--- config.mk ---
export PLATFORM = asap7
export DESIGN_NAME = tile_scanline_renderer
export DESIGN_NICKNAME = d
export VERILOG_FILES = /design/src/rtl/tile_scanline_renderer.sv
export SDC_FILE = /design/constraint.sdc
export NUM_CORES = 1
export LEC_CHECK = 0
export BUFFER_PORTS_ARGS = -buffer_cell BUFx4_ASAP7_75t_R
export CAP_MARGIN = 0
export CORE_UTILIZATION = 31
export CORNER = TC
export CTS_BUF_LIST = BUFx4_ASAP7_75t_R BUFx8_ASAP7_75t_R
export CTS_CLUSTER_DIAMETER = 20
export DETAILED_ROUTE_END_ITERATION = 10
export SKIP_LAST_GASP = 1
export SLEW_MARGIN = 20
export SYNTH_ARGS = -nofsm -noshare
export SYNTH_HDL_FRONTEND = slang
export SYNTH_SLANG_ARGS = --single-unit
export TNS_END_PERCENT = 100
--- constraint.sdc ---
# times in ps, capacitances in fF
create_clock -name clk -period 1080 [get_ports clk]
set_clock_uncertainty 5 [all_clocks]
set_input_delay 162 -clock clk [delete_from_list [all_inputs] [get_ports clk]]
set_output_delay 162 -clock clk [all_outputs]
set_load 1 [all_outputs]
--- src/rtl/tile_scanline_renderer.sv ---
// rtl/tile_scanline_renderer.sv - tile-map background scanline renderer with ready/valid pixel output
// Walks one scrolled scanline tile by tile: map read, tile-row read, then shift pixels out through the palette.
module tile_scanline_renderer #(
  parameter int LINE_WIDTH = 160,
  parameter int TILE_SIZE  = 8,
  parameter int BPP        = 2,
  parameter int SHADE_W    = 2,
  parameter int MAP_W      = 32,
  parameter int MAP_H      = 32,
  parameter int TILE_COUNT = 256
) (
  input  logic                                    clk,
  input  logic                                    rst_n,
  input  logic                                    drawline,
  input  logic [7:0]                              ly,
  input  logic [7:0]                              scx,
  input  logic [7:0]                              scy,
  input  logic [(2**BPP)*SHADE_W-1:0]             palette,
  output logic [$clog2(MAP_W*MAP_H)-1:0]          map_addr,
  input  logic [$clog2(TILE_COUNT)-1:0]           map_rdata,
  output logic [$clog2(TILE_COUNT*TILE_SIZE)-1:0] tile_addr,
  input  logic [TILE_SIZE*BPP-1:0]                tile_rdata,
  output logic                                    px_valid,
  input  logic                                    px_ready,
  output logic [$clog2(LINE_WIDTH)-1:0]           px_x,
  output logic [SHADE_W-1:0]                      px_shade,
  output logic                                    busy,
  output logic                                    renderComplete
);

  localparam int TS_W  = $clog2(TILE_SIZE);
  localparam int X_W   = $clog2(MAP_W*TILE_SIZE);
  localparam int Y_W   = $clog2(MAP_H*TILE_SIZE);
  localparam int MA_W  = $clog2(MAP_W*MAP_H);
  localparam int PX_W  = $clog2(LINE_WIDTH);
  localparam int PAL_W = (2**BPP)*SHADE_W;
  localparam int ROW_W = TILE_SIZE*BPP;

  typedef enum logic [2:0] {
    IDLE,
    MAP_RD,
    TILE_RD,
    SHIFT,
    DONE
  } state_t;

  state_t             state_q;
  logic               drawline_q;
  logic [Y_W-1:0]     y_q;
  logic [X_W-1:0]     mx_q;
  logic [PAL_W-1:0]   palette_q;
  logic [ROW_W-1:0]   shifter_q;
  logic               loaded_q;
  logic [PX_W-1:0]    px_x_q;
  logic               px_valid_q;
  logic [SHADE_W-1:0] px_shade_q;
  logic               busy_q;
  logic               done_q;
  logic [MA_W-1:0]    map_addr_q;

  logic [Y_W-1:0]     y_start;
  logic [X_W-1:0]     x_start;
  logic [X_W-1:0]     mx_d;
  logic [ROW_W-1:0]   load_row;
  logic [ROW_W-1:0]   shift_row;
  logic [BPP-1:0]     load_idx;
  logic [BPP-1:0]     shift_idx;
  logic               start;
  logic               last_px;
  logic               tile_end;

  // Map dimensions are powers of two, so truncation implements the wrap-around.
  assign y_start   = Y_W'(16'(ly) + 16'(scy));
  assign x_start   = X_W'(16'(scx));
  assign mx_d      = mx_q + X_W'(1);
  assign start     = drawline && !drawline_q;
  assign last_px   = (px_x_q == PX_W'(LINE_WIDTH - 1));
  assign tile_end  = &mx_q[TS_W-1:0];

  // The fine-scroll skip happens at load time: leading pixels are shifted out before they are seen.
  assign load_row  = tile_rdata << (mx_q[TS_W-1:0] * BPP);
  assign shift_row = shifter_q << BPP;
  assign load_idx  = load_row[ROW_W-1 -: BPP];
  assign shift_idx = shift_row[ROW_W-1 -: BPP];

  assign map_addr       = map_addr_q;
  assign tile_addr      = (state_q == TILE_RD) ? {map_rdata, y_q[TS_W-1:0]} : '0;
  assign px_valid       = px_valid_q;
  assign px_x           = px_x_q;
  assign px_shade       = px_shade_q;
  assign busy           = busy_q;
  assign renderComplete = done_q;

  always_ff @(posedge clk or negedge rst_n) begin
    if (!rst_n) begin
      state_q    <= IDLE;
      drawline_q <= 1'b0;
      y_q        <= '0;
      mx_q       <= '0;
      palette_q  <= '0;
      shifter_q  <= '0;
      loaded_q   <= 1'b0;
      px_x_q     <= '0;
      px_valid_q <= 1'b0;
      px_shade_q <= '0;
      busy_q     <= 1'b0;
      done_q     <= 1'b0;
      map_addr_q <= '0;
    end else begin
      drawline_q <= drawline;
      case (state_q)
        IDLE: begin
          if (start) begin
            y_q        <= y_start;
            mx_q       <= x_start;
            palette_q  <= palette;
            px_x_q     <= '0;
            busy_q     <= 1'b1;
            map_addr_q <= {y_start[Y_W-1:TS_W], x_start[X_W-1:TS_W]};
            state_q    <= MAP_RD;
          end
        end
        MAP_RD: begin
          state_q <= TILE_RD;
        end
        TILE_RD: begin
          loaded_q <= 1'b0;
          state_q  <= SHIFT;
        end
        SHIFT: begin
          if (!loaded_q) begin
            shifter_q  <= load_row;
            px_shade_q <= palette_q[load_idx*SHADE_W +: SHADE_W];
            px_valid_q <= 1'b1;
            loaded_q   <= 1'b1;
          end else if (px_ready) begin
            if (last_px) begin
              px_valid_q <= 1'b0;
              busy_q     <= 1'b0;
              done_q     <= 1'b1;
              state_q    <= DONE;
            end else begin
              px_x_q <= px_x_q + PX_W'(1);
              mx_q   <= mx_d;
              if (tile_end) begin
                px_valid_q <= 1'b0;
                map_addr_q <= {y_q[Y_W-1:TS_W], mx_d[X_W-1:TS_W]};
                state_q    <= MAP_RD;
              end else begin
                shifter_q  <= shift_row;
                px_shade_q <= palette_q[shift_idx*SHADE_W +: SHADE_W];
              end
            end
          end
        end
        DONE: begin
          done_q  <= 1'b0;
          state_q <= IDLE;
        end
        default: begin
          state_q <= IDLE;
        end
      endcase
    end
  end

endmodule

## After elaboration in Yosys (flattened, before gate mapping)

Index checks and enable logic that the tools add are counted.
W data, S select, Z words.

| storage, ports and cells | value |
|---|---|
| output and inout bits | 34 |
| bits in registers | 66 |
| logic and storage cells | 95 |
| bits of input ports | 60 |

| operators by class | value |
|---|---|
| multiplexer cells | 45 |
| reductions and logical operators | 15 |
| $add $sub $neg | 3 |
| eq/ne operators | 16 |
| shift-type cells | 3 |

Operators with widths:

| kind | number |
|---|---|
| $mux W8 | 8 |
| $mux W14 | 4 |
| $mux W10 | 5 |
| $pmux W8 S2 | 2 |
| $pmux W10 S2 | 1 |
| $ne A2 B2 Y1 const B | 9 |
| $add A8 B1 Y8 const B | 2 |
| $shiftx A8 B4 Y2 | 2 |
| $shl A16 B4 Y16 | 1 |
| $mux W3 | 5 |
| $pmux W3 S4 | 1 |
| $reduce_and A4 Y1 | 3 |
| $mux W1 | 11 |
| $mux W11 | 1 |
| $reduce_and A5 Y1 | 2 |
| $add A8 B8 Y8 | 1 |
| $eq A8 B8 Y1 const B | 1 |
| $mux W2 | 4 |
| $eq A3 B2 Y1 const B | 2 |
| $pmux W1 S2 | 3 |
| $reduce_and A3 Y1 | 2 |
| $reduce_and A6 Y1 | 1 |
| $reduce_bool A2 Y1 | 3 |
| $eq A3 B1 Y1 const B | 1 |
| 7 further kinds | 7 |

## Longest topological paths before layout

Gate-level depths: netlist of the first run.

| logic depth | value |
|---|---|
| word-level depth | 6 |
| gate-level depth with buffers | 9 |
| mapped depth without buffers | 9 |

## Worst setup path after synthesis of the first run

No wires, ideal clock.

| path | value |
|---|---|
| path type | input to register |
| start | input port ly[0] |
| end | register map_addr_q[8] (netlist: map_addr[8]) |
| setup time | 27.6 ps |
| buffers on the path | 0 |
| required time | 1,047.4 ps |
| stages on the path | 9 |
| arrival time | 374.8 ps |
| slack | 672.6 ps |
| cell sequence | AND2x2 > FAx1 > INVx1 > MAJx2 > AO221x1 > AOI22x1 > XNOR2x2 > AND2x2 > AOI211x1 |

| on the way | value |
|---|---|
| longest elaborated chain between the ends | 3 |

RTL lines:

| what | RTL line | RTL |
|---|---|---|
| start: declaration | 15 | `input logic [7:0] ly,` |
| $add A8 B8 Y8 | 73 | `assign y_start = Y_W'(16'(ly) + 16'(scy));` |
| $mux W10 | 113 | `if (start) begin` |
| $pmux W10 S2 | 111 | `case (state_q)` |
| end signal: assignment | 119 | `map_addr_q <= {y_start[Y_W-1:TS_W], x_start[X_W-1:TS_W]};` |
| end signal: assignment | 147 | `map_addr_q <= {y_q[Y_W-1:TS_W], mx_d[X_W-1:TS_W]};` |
| end: declaration | 59 | `logic [MA_W-1:0] map_addr_q;` |

No other way between the ends. The select of a mux whose other input is x is not followed.
A chain may end at the register's enable or synchronous reset.

## Worst setup path in the final report of the first run

| path | value |
|---|---|
| start | register loaded_q |
| end | register mx_q[1] |

| on the way | value |
|---|---|
| longest elaborated chain between the ends | 2 |

RTL lines:

| what | RTL line | RTL |
|---|---|---|
| start: declaration | 53 | `logic loaded_q;` |
| start signal: assignment | 102 | `loaded_q <= 1'b0;` |
| start signal: assignment | 127 | `loaded_q <= 1'b0;` |
| start signal: assignment | 135 | `loaded_q <= 1'b1;` |
| $ne A2 B2 Y1 (no source line) | - |  |
| $reduce_and A5 Y1 (no source line) | - |  |
| end signal: assignment | 115 | `mx_q <= x_start;` |
| end signal: assignment | 144 | `mx_q <= mx_d;` |
| end: declaration | 50 | `logic [X_W-1:0] mx_q;` |

No other way between the ends.

==> flow_metrics.py, run 1 <==
metrics = {
    "run_status": {
        "status": "finished, final reports clean",
    },
    "setup_path": {
        "worst_ep_arrival_time_ps": 603,
        "cp-endpoint": "mx_q[1]",
        "path_common_cell": "AO21x1",
        "worst_setup_path_startpoint": "loaded_q",
        "cp_slowest_stage_delay_ps": 128,
        "worst-setup-path-type": "flop to flop",
        "crit_path_cell_trace": "INVx1 -> NAND2x1 -> AO21x1 -> OR4x2 -> NOR2x1 -> AO32x1 -> AO21x1",
        "reg2reg_from": "loaded_q",
        "crit_slowest_cell": "DFFASRHQNx1",
        "critical_path.max_fanout": 27,
        "cp_endpoint_kind": "flop",
        "r2r.worst_path.cells": 7,
        "regToRegEndpoint": "mx_q[1]",
        "cp_data_required_time_ps": 1123,
        "rrSetupSlack_ps": 519,
        "worstSetupStartpointType": "flop",
    },
    "job": {
        "cap_violations": 0,
    },
    "global_routing": {
        "grt_max_degree": 67,
        "grt_first_pass_wirelength_um": 2250,
        "vias_in_the_first_global_route": 4490,
        "grt_remaining_overflow": 0,
        "track_usage_pct": 6.67,
    },
    "die": {
        "io_pins": 94,
        "die_w_um": 16.2,
        "floorplan.initialDensity_pct": 31.4,
        "coreArea_sq_um": 199,
        "die_h_um": 16.2,
        "row_count": 52,
        "die_area_sq_um": 262,
    },
    "clock_tree": {
        "cts.reportedPaths.clkPinSlew_ps": 25,
        "h-tree-depth": 3,
        "post-cts-setup-buffer-count": 0,
        "cts_tree": "built",
        "worstSkewPairLatency_ps": 64,
        "clockRootBuffer": "BUFx4",
        "ctsHoldBuffers": 0,
        "cts-root-to-sink-buffers": 2,
        "cts_buffers": 9,
        "cts.sinks": 66,
        "post_cts_resized": 0,
    },
    "place": {
        "dp.final_hpwl_um": 1060,
        "port-buffer-count": 93,
        "weighted_congestion_at_the_end_of_routability_driven_global_placement": 0.572,
        "post-place-ws_ps": 518,
    },
    "synth": {
        "netlist_area_sq_um": 62.4,
        "yosysWarningCount": 1,
        "ys_seq_elements": 66,
        "ys.flop_type": "DFFASRHQNx1",
        "synth_largest_type_area_fraction_pct": 40.1,
        "synth_seq_area_share_pct": 40.1,
        "post_synth_num_cell_types": 39,
        "syn_area_per_cell_sq_um": 0.135,
        "synth_most_common_cell": "DFFASRHQNx1",
        "synth_top_area_cell": "DFFASRHQNx1",
        "synth_cells": 461,
        "synth_async_sr_flop_share_pct": 100,
        "synth_common_cells": "DFFASRHQNx1, INVx1, AO21x1",
        "yosys-top-cells-area": "DFFASRHQNx1, AO21x1, AND2x2",
    },
    "routing": {
        "route.vias.total": 4794,
        "detail_route.wirelength_um": 1410,
        "vias_per_cell": 6.70,
        "detail-route-antenna-nets": 0,
        "drt_pre_antenna_iters": 4,
        "detail_route.iter0.violations": 113,
        "drc": 0,
        "routedWlPerCell_um": 1.97,
    },
    "sta": {
        "report.final.hold_viol_count": 0,
        "max-slew-margin-rel_pct": 32.2,
        "timing.final.setup_violations": 0,
        "final-max-slew-violation-count": 0,
        "finalSetupTns_ps": 0,
        "rsz0062_at_grt": "no",
        "final_period_minus_worst_setup_slack_ps": 561,
        "tightestPinTransition_ps": 217,
        "final_min_period_over_clock_period_pct": 51.9,
        "maxClockFrequency_mhz": 1780,
        "layout_setup_ws_ps": 519,
    },
    "final_layout": {
        "layout-drive-gt1-share_pct": 38.1,
        "multi_input_combinational_cell_area_sq_um": 32.7,
        "register_area_sq_um": 25.0,
        "insertedDiodeCount": 0,
        "nets": 668,
        "nFillCells": 977,
        "area_growth_pct": 24.0,
    },
    "power_and_ir_drop": {
        "power-per-cell-area_nw_per_um2": 5900,
        "leakagePower_nw": 55.9,
        "ir_drop_mv": 1.35,
    },
    "worst_hold_path": {
        "hp-class": "flop to flop",
    },
}
## cell usage in the layout, fill, tap and decap left out, types with 4 or more instances in the layout
cell type	instances
BUFx4	103
DFFASRHQNx1	66
TIEHIx1	66
INVx1	54
AO21x1	46
AND2x2	37
NAND2x1	34
OA21x2	25
NOR2x1	22
OA211x2	20
AND3x1	18
OR3x1	18
XNOR2x2	14
AOI21x1	12
OAI21x1	8
AO22x1	7
OR2x2	7
OR4x1	6
AO32x1	5
XOR2x2	4
MAJx2	4
AOI211x1	4
## cells by family (layout without fill, tap and decap cells)
| logic type | Yosys count | in the layout | synth area share [%] |
|---|---|---|---|
| AO/OA/AOI/OAI | 143 | 143 | 25.5 |
| XOR/XNOR | 18 | 18 | 4.63 |
| AND/OR/NAND/NOR | 148 | 148 | 21.1 |
| other | 1 | 66 | 0.0701 |
| flip-flops | 66 | 66 | 40.1 |
| buffers and inverters | 80 | 166 | 7.43 |
| adder cells (fa/ha/maj) | 5 | 5 | 1.17 |
## flip-flops by register name, indices dropped and copies added, names as in the netlist
register and flops:
shifter_q 14, map_addr 10, mx_q 8, palette_q 8
px_x 8, y_q 8, state_q 3, px_shade 2
busy 1, drawline_q 1, loaded_q 1, px_valid 1
renderComplete 1
## per-layer routing
metal / routed length (um) / part of all wire, % / GRT usage (%)
M7: 0 / 0 / 0
M5: 51 / 3.6 / 1.89
M6: 0 / 0 / 0
M3: 666 / 47 / 12.9
M2: 541 / 38 / 14.7
M4: 148 / 11 / 3.24
## metrics by stage
| stage | hold WS, ps | total power [mW] | util, % | instances | instance area (sq um) |
|---|---|---|---|---|---|
| after global routing | 55.1 | 0.477 | 39.0 | 716 | 77.4 |
| after CTS | 53.1 | 0.459 | 39.0 | 716 | 77.4 |
| after detailed placement | 52.9 | 0.408 | 38.1 | 700 | 75.7 |
| after floorplan | 50.2 | 0.369 | - | 526 | 65.3 |
| after global placement | 53.1 | 0.405 | 38.1 | 700 | 75.7 |
| final | 52.8 | 0.457 | 39.0 | 716 | 77.4 |
## power breakdown
group / internal, mW / switching [mW] / total (mW)
clock: 0.0242 / 0.0272 / 0.0513
sequential: 0.116 / 0.0279 / 0.144
combinational: 0.133 / 0.129 / 0.261
## worst max-delay path: cells and delay by family (launching register included)
family | cells | cell delay, ps
buf+inv | 1 | 71
simple gates | 3 | 229
compound gates | 3 | 103
flops | 1 | 128
## how the worst min path moves through the flow
stage | from | end | cells after the start
finish | shifter_q[9] | shifter_q[9] | 1
global route | map_addr[6] | map_addr[6] | 1
CTS | y_q[6] | y_q[6] | 1
detailed placement | shifter_q[7] | shifter_q[7] | 1
global placement | y_q[6] | y_q[6] | 1
floorplan | y_q[6] | y_q[6] | 1
## final cells by class
cell class / count / area share, %
multi-input combinational: 314 / 42.3
sequential: 66 / 32.3
timing repair buffer: 95 / 12.5
tap: 104 / 3.92
tie: 66 / 3.73
inverter: 55 / 3.13
clock buffer: 12 / 1.77
clock inverter: 4 / 0.395
Note: power is estimated with default switching activity, not from simulation.
==> run 2, diff against run 1 <==
clock period = 470 ps   (was 1080 ps; I/O delays follow)
==> run 2 against run 1 <==
First-iteration DRC count rose by 5.3%. Worst hold slack got worse by 44 ps. Register-to-register slack got worse by 470 ps. Maximum frequency rose by 33%. Count of clock-buffer cells in the layout rose by 1. Non-clock buffer count rose by 7. Clock power rose by 140%. Critical endpoint is now palette_q[2]. Largest power group unchanged. Highest routed layer unchanged.
==> flow_metrics.py, run 2 (synthesis gave the netlist of run 1 again) <==
metrics = {
    "worst_hold_path": {
        "hold_depth": 1,
        "hp-start": "drawline",
        "whs_endpoint": "drawline_q",
        "hp-class": "primary input to flop",
    },
    "clock_tree": {
        "h-tree-depth": 3,
        "post_cts_resized": 0,
        "clockRootBuffer": "BUFx4",
        "cts.reportedPaths.clkPinSlew_ps": 22,
        "post-cts-setup-buffer-count": 0,
        "cts-root-to-sink-buffers": 2,
        "cts_tree": "built",
        "ctsHoldBuffers": 0,
        "cts_buffers": 9,
        "cts.sinks": 66,
        "worstSkewPairLatency_ps": 63,
    },
    "sta": {
        "tightestPinTransition_ps": 178,
        "max-slew-margin-rel_pct": 44.4,
        "final_period_minus_worst_setup_slack_ps": 421,
        "layout_setup_ws_ps": 49.1,
        "maxClockFrequency_mhz": 2380,
        "final_min_period_over_clock_period_pct": 89.6,
        "report.final.hold_viol_count": 0,
        "timing.final.setup_violations": 0,
        "final-max-slew-violation-count": 0,
        "rsz0062_at_grt": "no",
        "finalSetupTns_ps": 0,
    },
    "die": {
        "die_area_sq_um": 262,
        "floorplan.initialDensity_pct": 31.4,
        "row_count": 52,
        "die_h_um": 16.2,
        "die_w_um": 16.2,
        "coreArea_sq_um": 199,
        "io_pins": 94,
    },
    "place": {
        "numPlacedInstances": 707,
        "placement.cell_area_sq_um": 76.4,
        "weighted_congestion_at_the_end_of_routability_driven_global_placement": 0.570,
        "port-buffer-count": 93,
        "post-place-ws_ps": 54.3,
        "dp.final_hpwl_um": 1070,
    },
    "final_layout": {
        "final_common_cell": "BUFx4",
        "insertedDiodeCount": 0,
        "final_area_sq_um": 78.2,
        "largest_reg_flops": 14,
        "area_growth_pct": 25.2,
        "nets": 675,
        "mostFrequentLayoutCells": "BUFx4, DFFASRHQNx1, TIEHIx1, INVx1, AO21x1",
        "nFillCells": 988,
        "instances_no_fill": 723,
        "layout-drive-gt1-share_pct": 38.8,
        "largest-register": "shifter_q",
    },
    "global_routing": {
        "grt_first_pass_wirelength_um": 2240,
        "grt_max_degree": 67,
        "track_usage_pct": 6.62,
        "vias_in_the_first_global_route": 4520,
        "grt_remaining_overflow": 0,
    },
    "routing": {
        "detail-route-antenna-nets": 0,
        "route.vias.total": 4749,
        "drt_pre_antenna_iters": 4,
        "detail_route.iter0.violations": 119,
        "routedWlPerCell_um": 1.96,
        "drc": 0,
        "vias_per_cell": 6.57,
        "detail_route.wirelength_um": 1420,
    },
    "run_status": {
        "status": "finished, final reports clean",
    },
    "setup_path": {
        "regToRegEndpoint": "palette_q[2]",
        "cp_slowest_stage_delay_ps": 86,
        "cp_endpoint_kind": "flop",
        "r2r.worst_path.cells": 8,
        "rrSetupSlack_ps": 49,
        "crit_slowest_cell": "DFFASRHQNx1",
        "reg2reg_from": "px_x[0]",
        "crit_path_cell_trace": "OR5x1 -> OR4x2 -> NOR2x1 -> OR4x2 -> NOR2x1 -> BUFx3 -> AND2x2 -> AO21x1",
        "critical_path.max_fanout": 15,
        "worst-setup-path-type": "flop to flop",
        "cp_data_required_time_ps": 521,
        "worst_ep_arrival_time_ps": 472,
        "worstSetupStartpointType": "flop",
    },
    "power_and_ir_drop": {
        "ir_drop_mv": 2.74,
        "power-per-cell-area_nw_per_um2": 13700,
        "design_power_total_mw": 1.07,
        "leakagePower_nw": 57.0,
    },
    "job": {
        "cap_violations": 0,
    },
}
## run 2: cell types whose count changed in the layout (fill, tap and decap cells not counted), sizes merged
| cell | previous run | this run |
|---|---|---|
| BUF | 107 | 115 |
| INV | 59 | 58 |
## run 2: where the power goes
part / leakage [nW] / total (mW) / internal [mW] / switching [mW]
Combinational: 43.1 / 0.614 / 0.313 / 0.301
Sequential: 11.7 / 0.330 / 0.267 / 0.0623
Clock: 2.22 / 0.125 / 0.0624 / 0.0624
Total: 57.0 / 1.07 / 0.643 / 0.426
## run 2: through the flow
step	hold WS, ps	util (%)
finish	9.22	39.3
global route	3.36	39.3
CTS	6.51	39.3
detailed placement	52.4	38.4
global placement	52.1	38.4
floorplan	44.3	-
## run 2: metal layers
metal	global-route usage [%]	up-vias	wire (um)
M4	3.05	52	132
M7	0	-	0
M2	14.6	2614	569
M3	12.8	266	657
M6	0	0	0
M1	-	1817	-
M5	2.02	0	57
## run 2: worst max-delay path by stage
stage | from | to | slack, ps | cells after the start
6_report | px_x[0] | palette_q[2] | 49 | 8
3_3_place_gp | px_x[0] | palette_q[2] | 64 | 8
4_1_cts | px_x[0] | palette_q[2] | 50 | 8
5_1_grt | px_x[0] | palette_q[2] | 33 | 8
3_5_place_dp | px_x[0] | palette_q[2] | 54 | 8
2_1_floorplan | state_q[1] | px_x[5] | 120 | 9
## run 2: final cells by class
| type | instances | area, sq um | share of cell area [%] |
|---|---|---|---|
| Inverter | 55 | 2.42 | 3.10 |
| Multi-Input combinational cell | 314 | 32.7 | 41.9 |
| Clock buffer | 13 | 1.55 | 1.98 |
| Tie cell | 66 | 2.89 | 3.69 |
| Sequential cell | 66 | 25.0 | 32.0 |
| Clock inverter | 3 | 0.262 | 0.336 |
| Timing Repair Buffer | 102 | 10.3 | 13.2 |
| Tap cell | 104 | 3.03 | 3.88 |
## run 2: critical path: cells and delay by family, from the launching register on
| family | cells | cell delay, ps |
|---|---|---|
| DFF | 1 | 86 |
| and+or+nand+nor | 6 | 251 |
| AOI/OAI and AO/OA | 1 | 21 |
| buffers and inverters | 1 | 46 |
==> run 3, diff against run 2 <==
clock period = 370 ps   (was 470 ps; I/O delays follow)
==> run 3 against run 2 <==
Sequential power up 26%. First-iteration DRC count grew 13%. Largest cell class unchanged. Critical path type unchanged. Maximum frequency is 16% higher.
==> flow_metrics.py, run 3 (synthesis gave the netlist of run 1 again) <==
metrics = {
    "final_layout": {
        "mostFrequentLayoutCells": "BUFx4, DFFASRHQNx1, TIEHIx1, INVx1, AO21x1",
        "area_growth_pct": 27.6,
        "nets": 693,
        "largest_reg_flops": 14,
        "final_common_cell": "BUFx4",
        "final_util_pct": 40.1,
        "largest-register": "shifter_q",
        "insertedDiodeCount": 0,
        "layout-drive-gt1-share_pct": 40.4,
    },
    "routing": {
        "detail_route.wirelength_um": 1420,
        "drt_pre_antenna_iters": 2,
        "vias_per_cell": 6.61,
        "routedWlPerCell_um": 1.92,
        "detail-route-antenna-nets": 0,
        "route.vias.total": 4894,
        "drc": 0,
        "detail_route.iter0.violations": 135,
    },
    "clock_tree": {
        "cts_tree": "built",
        "cts.reportedPaths.clkPinSlew_ps": 22,
        "cts.sinks": 66,
        "post_cts_resized": 0,
        "clockRootBuffer": "BUFx4",
        "h-tree-depth": 3,
        "cts_buffers": 9,
        "cts-root-to-sink-buffers": 2,
        "worstSkewPairLatency_ps": 64,
    },
    "setup_path": {
        "cp_data_required_time_ps": 413,
        "worstPathBufferInverterCount": 2,
        "critical_path.max_fanout": 11,
        "cp_endpoint_kind": "flop",
        "cp_slowest_stage_delay_ps": 77,
        "crit_slowest_cell": "DFFASRHQNx1",
        "worstSetupStartpointType": "flop",
        "worst-setup-path-type": "flop to flop",
        "worst_ep_arrival_time_ps": 405,
        "crit_path_cell_trace": "INVx1 -> OR3x1 -> NOR2x1 -> OR4x2 -> BUFx3 -> OR4x1 -> XNOR2x2 -> AND2x2",
        "cpLargestDelayFamily": "simple AND/OR/NAND/NOR gates",
    },
    "place": {
        "dp.final_hpwl_um": 1110,
        "weighted_congestion_at_the_end_of_routability_driven_global_placement": 0.552,
        "port-buffer-count": 93,
    },
    "die": {
        "io_pins": 94,
        "die_w_um": 16.2,
        "floorplan.initialDensity_pct": 31.4,
        "coreArea_sq_um": 199,
        "die_h_um": 16.2,
        "row_count": 52,
        "die_area_sq_um": 262,
    },
    "job": {
        "cap_violations": 0,
    },
    "global_routing": {
        "vias_in_the_first_global_route": 4642,
        "grt_first_pass_wirelength_um": 2260,
        "grt_remaining_overflow": 0,
        "track_usage_pct": 6.71,
        "grt_max_degree": 67,
    },
    "power_and_ir_drop": {
        "power-per-cell-area_nw_per_um2": 17400,
        "leakagePower_nw": 59.2,
        "ir_drop_mv": 3.55,
    },
    "sta": {
        "final_period_minus_worst_setup_slack_ps": 362,
        "finalSetupTns_ps": 0,
        "max-slew-margin-rel_pct": 46.1,
        "timing.final.setup_violations": 0,
        "rsz0062_at_grt": "yes",
        "report.final.hold_viol_count": 0,
        "worst_hold_slack_ps": 9.50,
        "final_min_period_over_clock_period_pct": 97.8,
        "maxClockFrequency_mhz": 2760,
        "tightestPinTransition_ps": 173,
        "final-max-slew-violation-count": 0,
    },
    "run_status": {
        "status": "finished, final reports clean",
    },
    "worst_hold_path": {
        "hp-class": "primary input to async pin",
    },
}
[run 3: report_power, final]
| group | internal (mW) | leakage, nW | total, mW | switching, mW |
|---|---|---|---|---|
| combinational | 0.431 | 45.6 | 0.824 | 0.393 |
| sequential | 0.340 | 11.7 | 0.415 | 0.0750 |
| clock | 0.0665 | 1.91 | 0.145 | 0.0786 |
| total | 0.837 | 59.2 | 1.38 | 0.547 |
[run 3: per-layer routing]
metal | share of wire [%] | routed length [um] | GRT usage, % | up-vias
M7 | 0 | 0 | 0 | -
M6 | 0 | 0 | 0 | 0
M5 | 4.6 | 65 | 2.68 | 0
M4 | 8.7 | 123 | 2.35 | 56
M3 | 46 | 650 | 12.5 | 258
M2 | 41 | 579 | 15.5 | 2728
M1 | - | - | - | 1852
[run 3: worst paths after layout]
kind,start,end,slack [ps],cells past startpoint
min,rst_n,shifter_q[0],10,1
max,state_q[2],px_x[3],8,8
min in group clk,drawline,drawline_q,12,2
max reg2reg,state_q[2],px_x[3],8,8
min reg2reg,y_q[6],y_q[6],52,1
max in group asynchronous,rst_n,y_q[0],302,1
[run 3: final cells by class]
cell class,count,area (sq um)
tap,104,3.03
tie,66,2.89
clock inverter,4,0.321
inverter,55,2.42
clock buffer,11,1.27
timing repair buffer,120,12.0
multi-input combinational,314,32.7
sequential,66,25.0
fill,1002,119
[run 3: through the flow]
stage               total power, mW  std cells  setup slack (ps)  instance area (sq um)
global route                   1.44        740            0.0129                   79.6
global placement               1.23        722              19.5                   77.8
CTS                            1.38        738              6.84                   79.4
floorplan                      1.08        526              19.5                   65.3
finish                         1.38        740              8.01                   79.6
detailed placement             1.24        722              9.60                   77.8
[run 3: timing repair]
item / CTS / global route
endpoints found under the hold margin: 1 / 0
setup endpoints to repair: 0 / 3
setup buffers: 0 / 2
hold buffers: 1 / 0
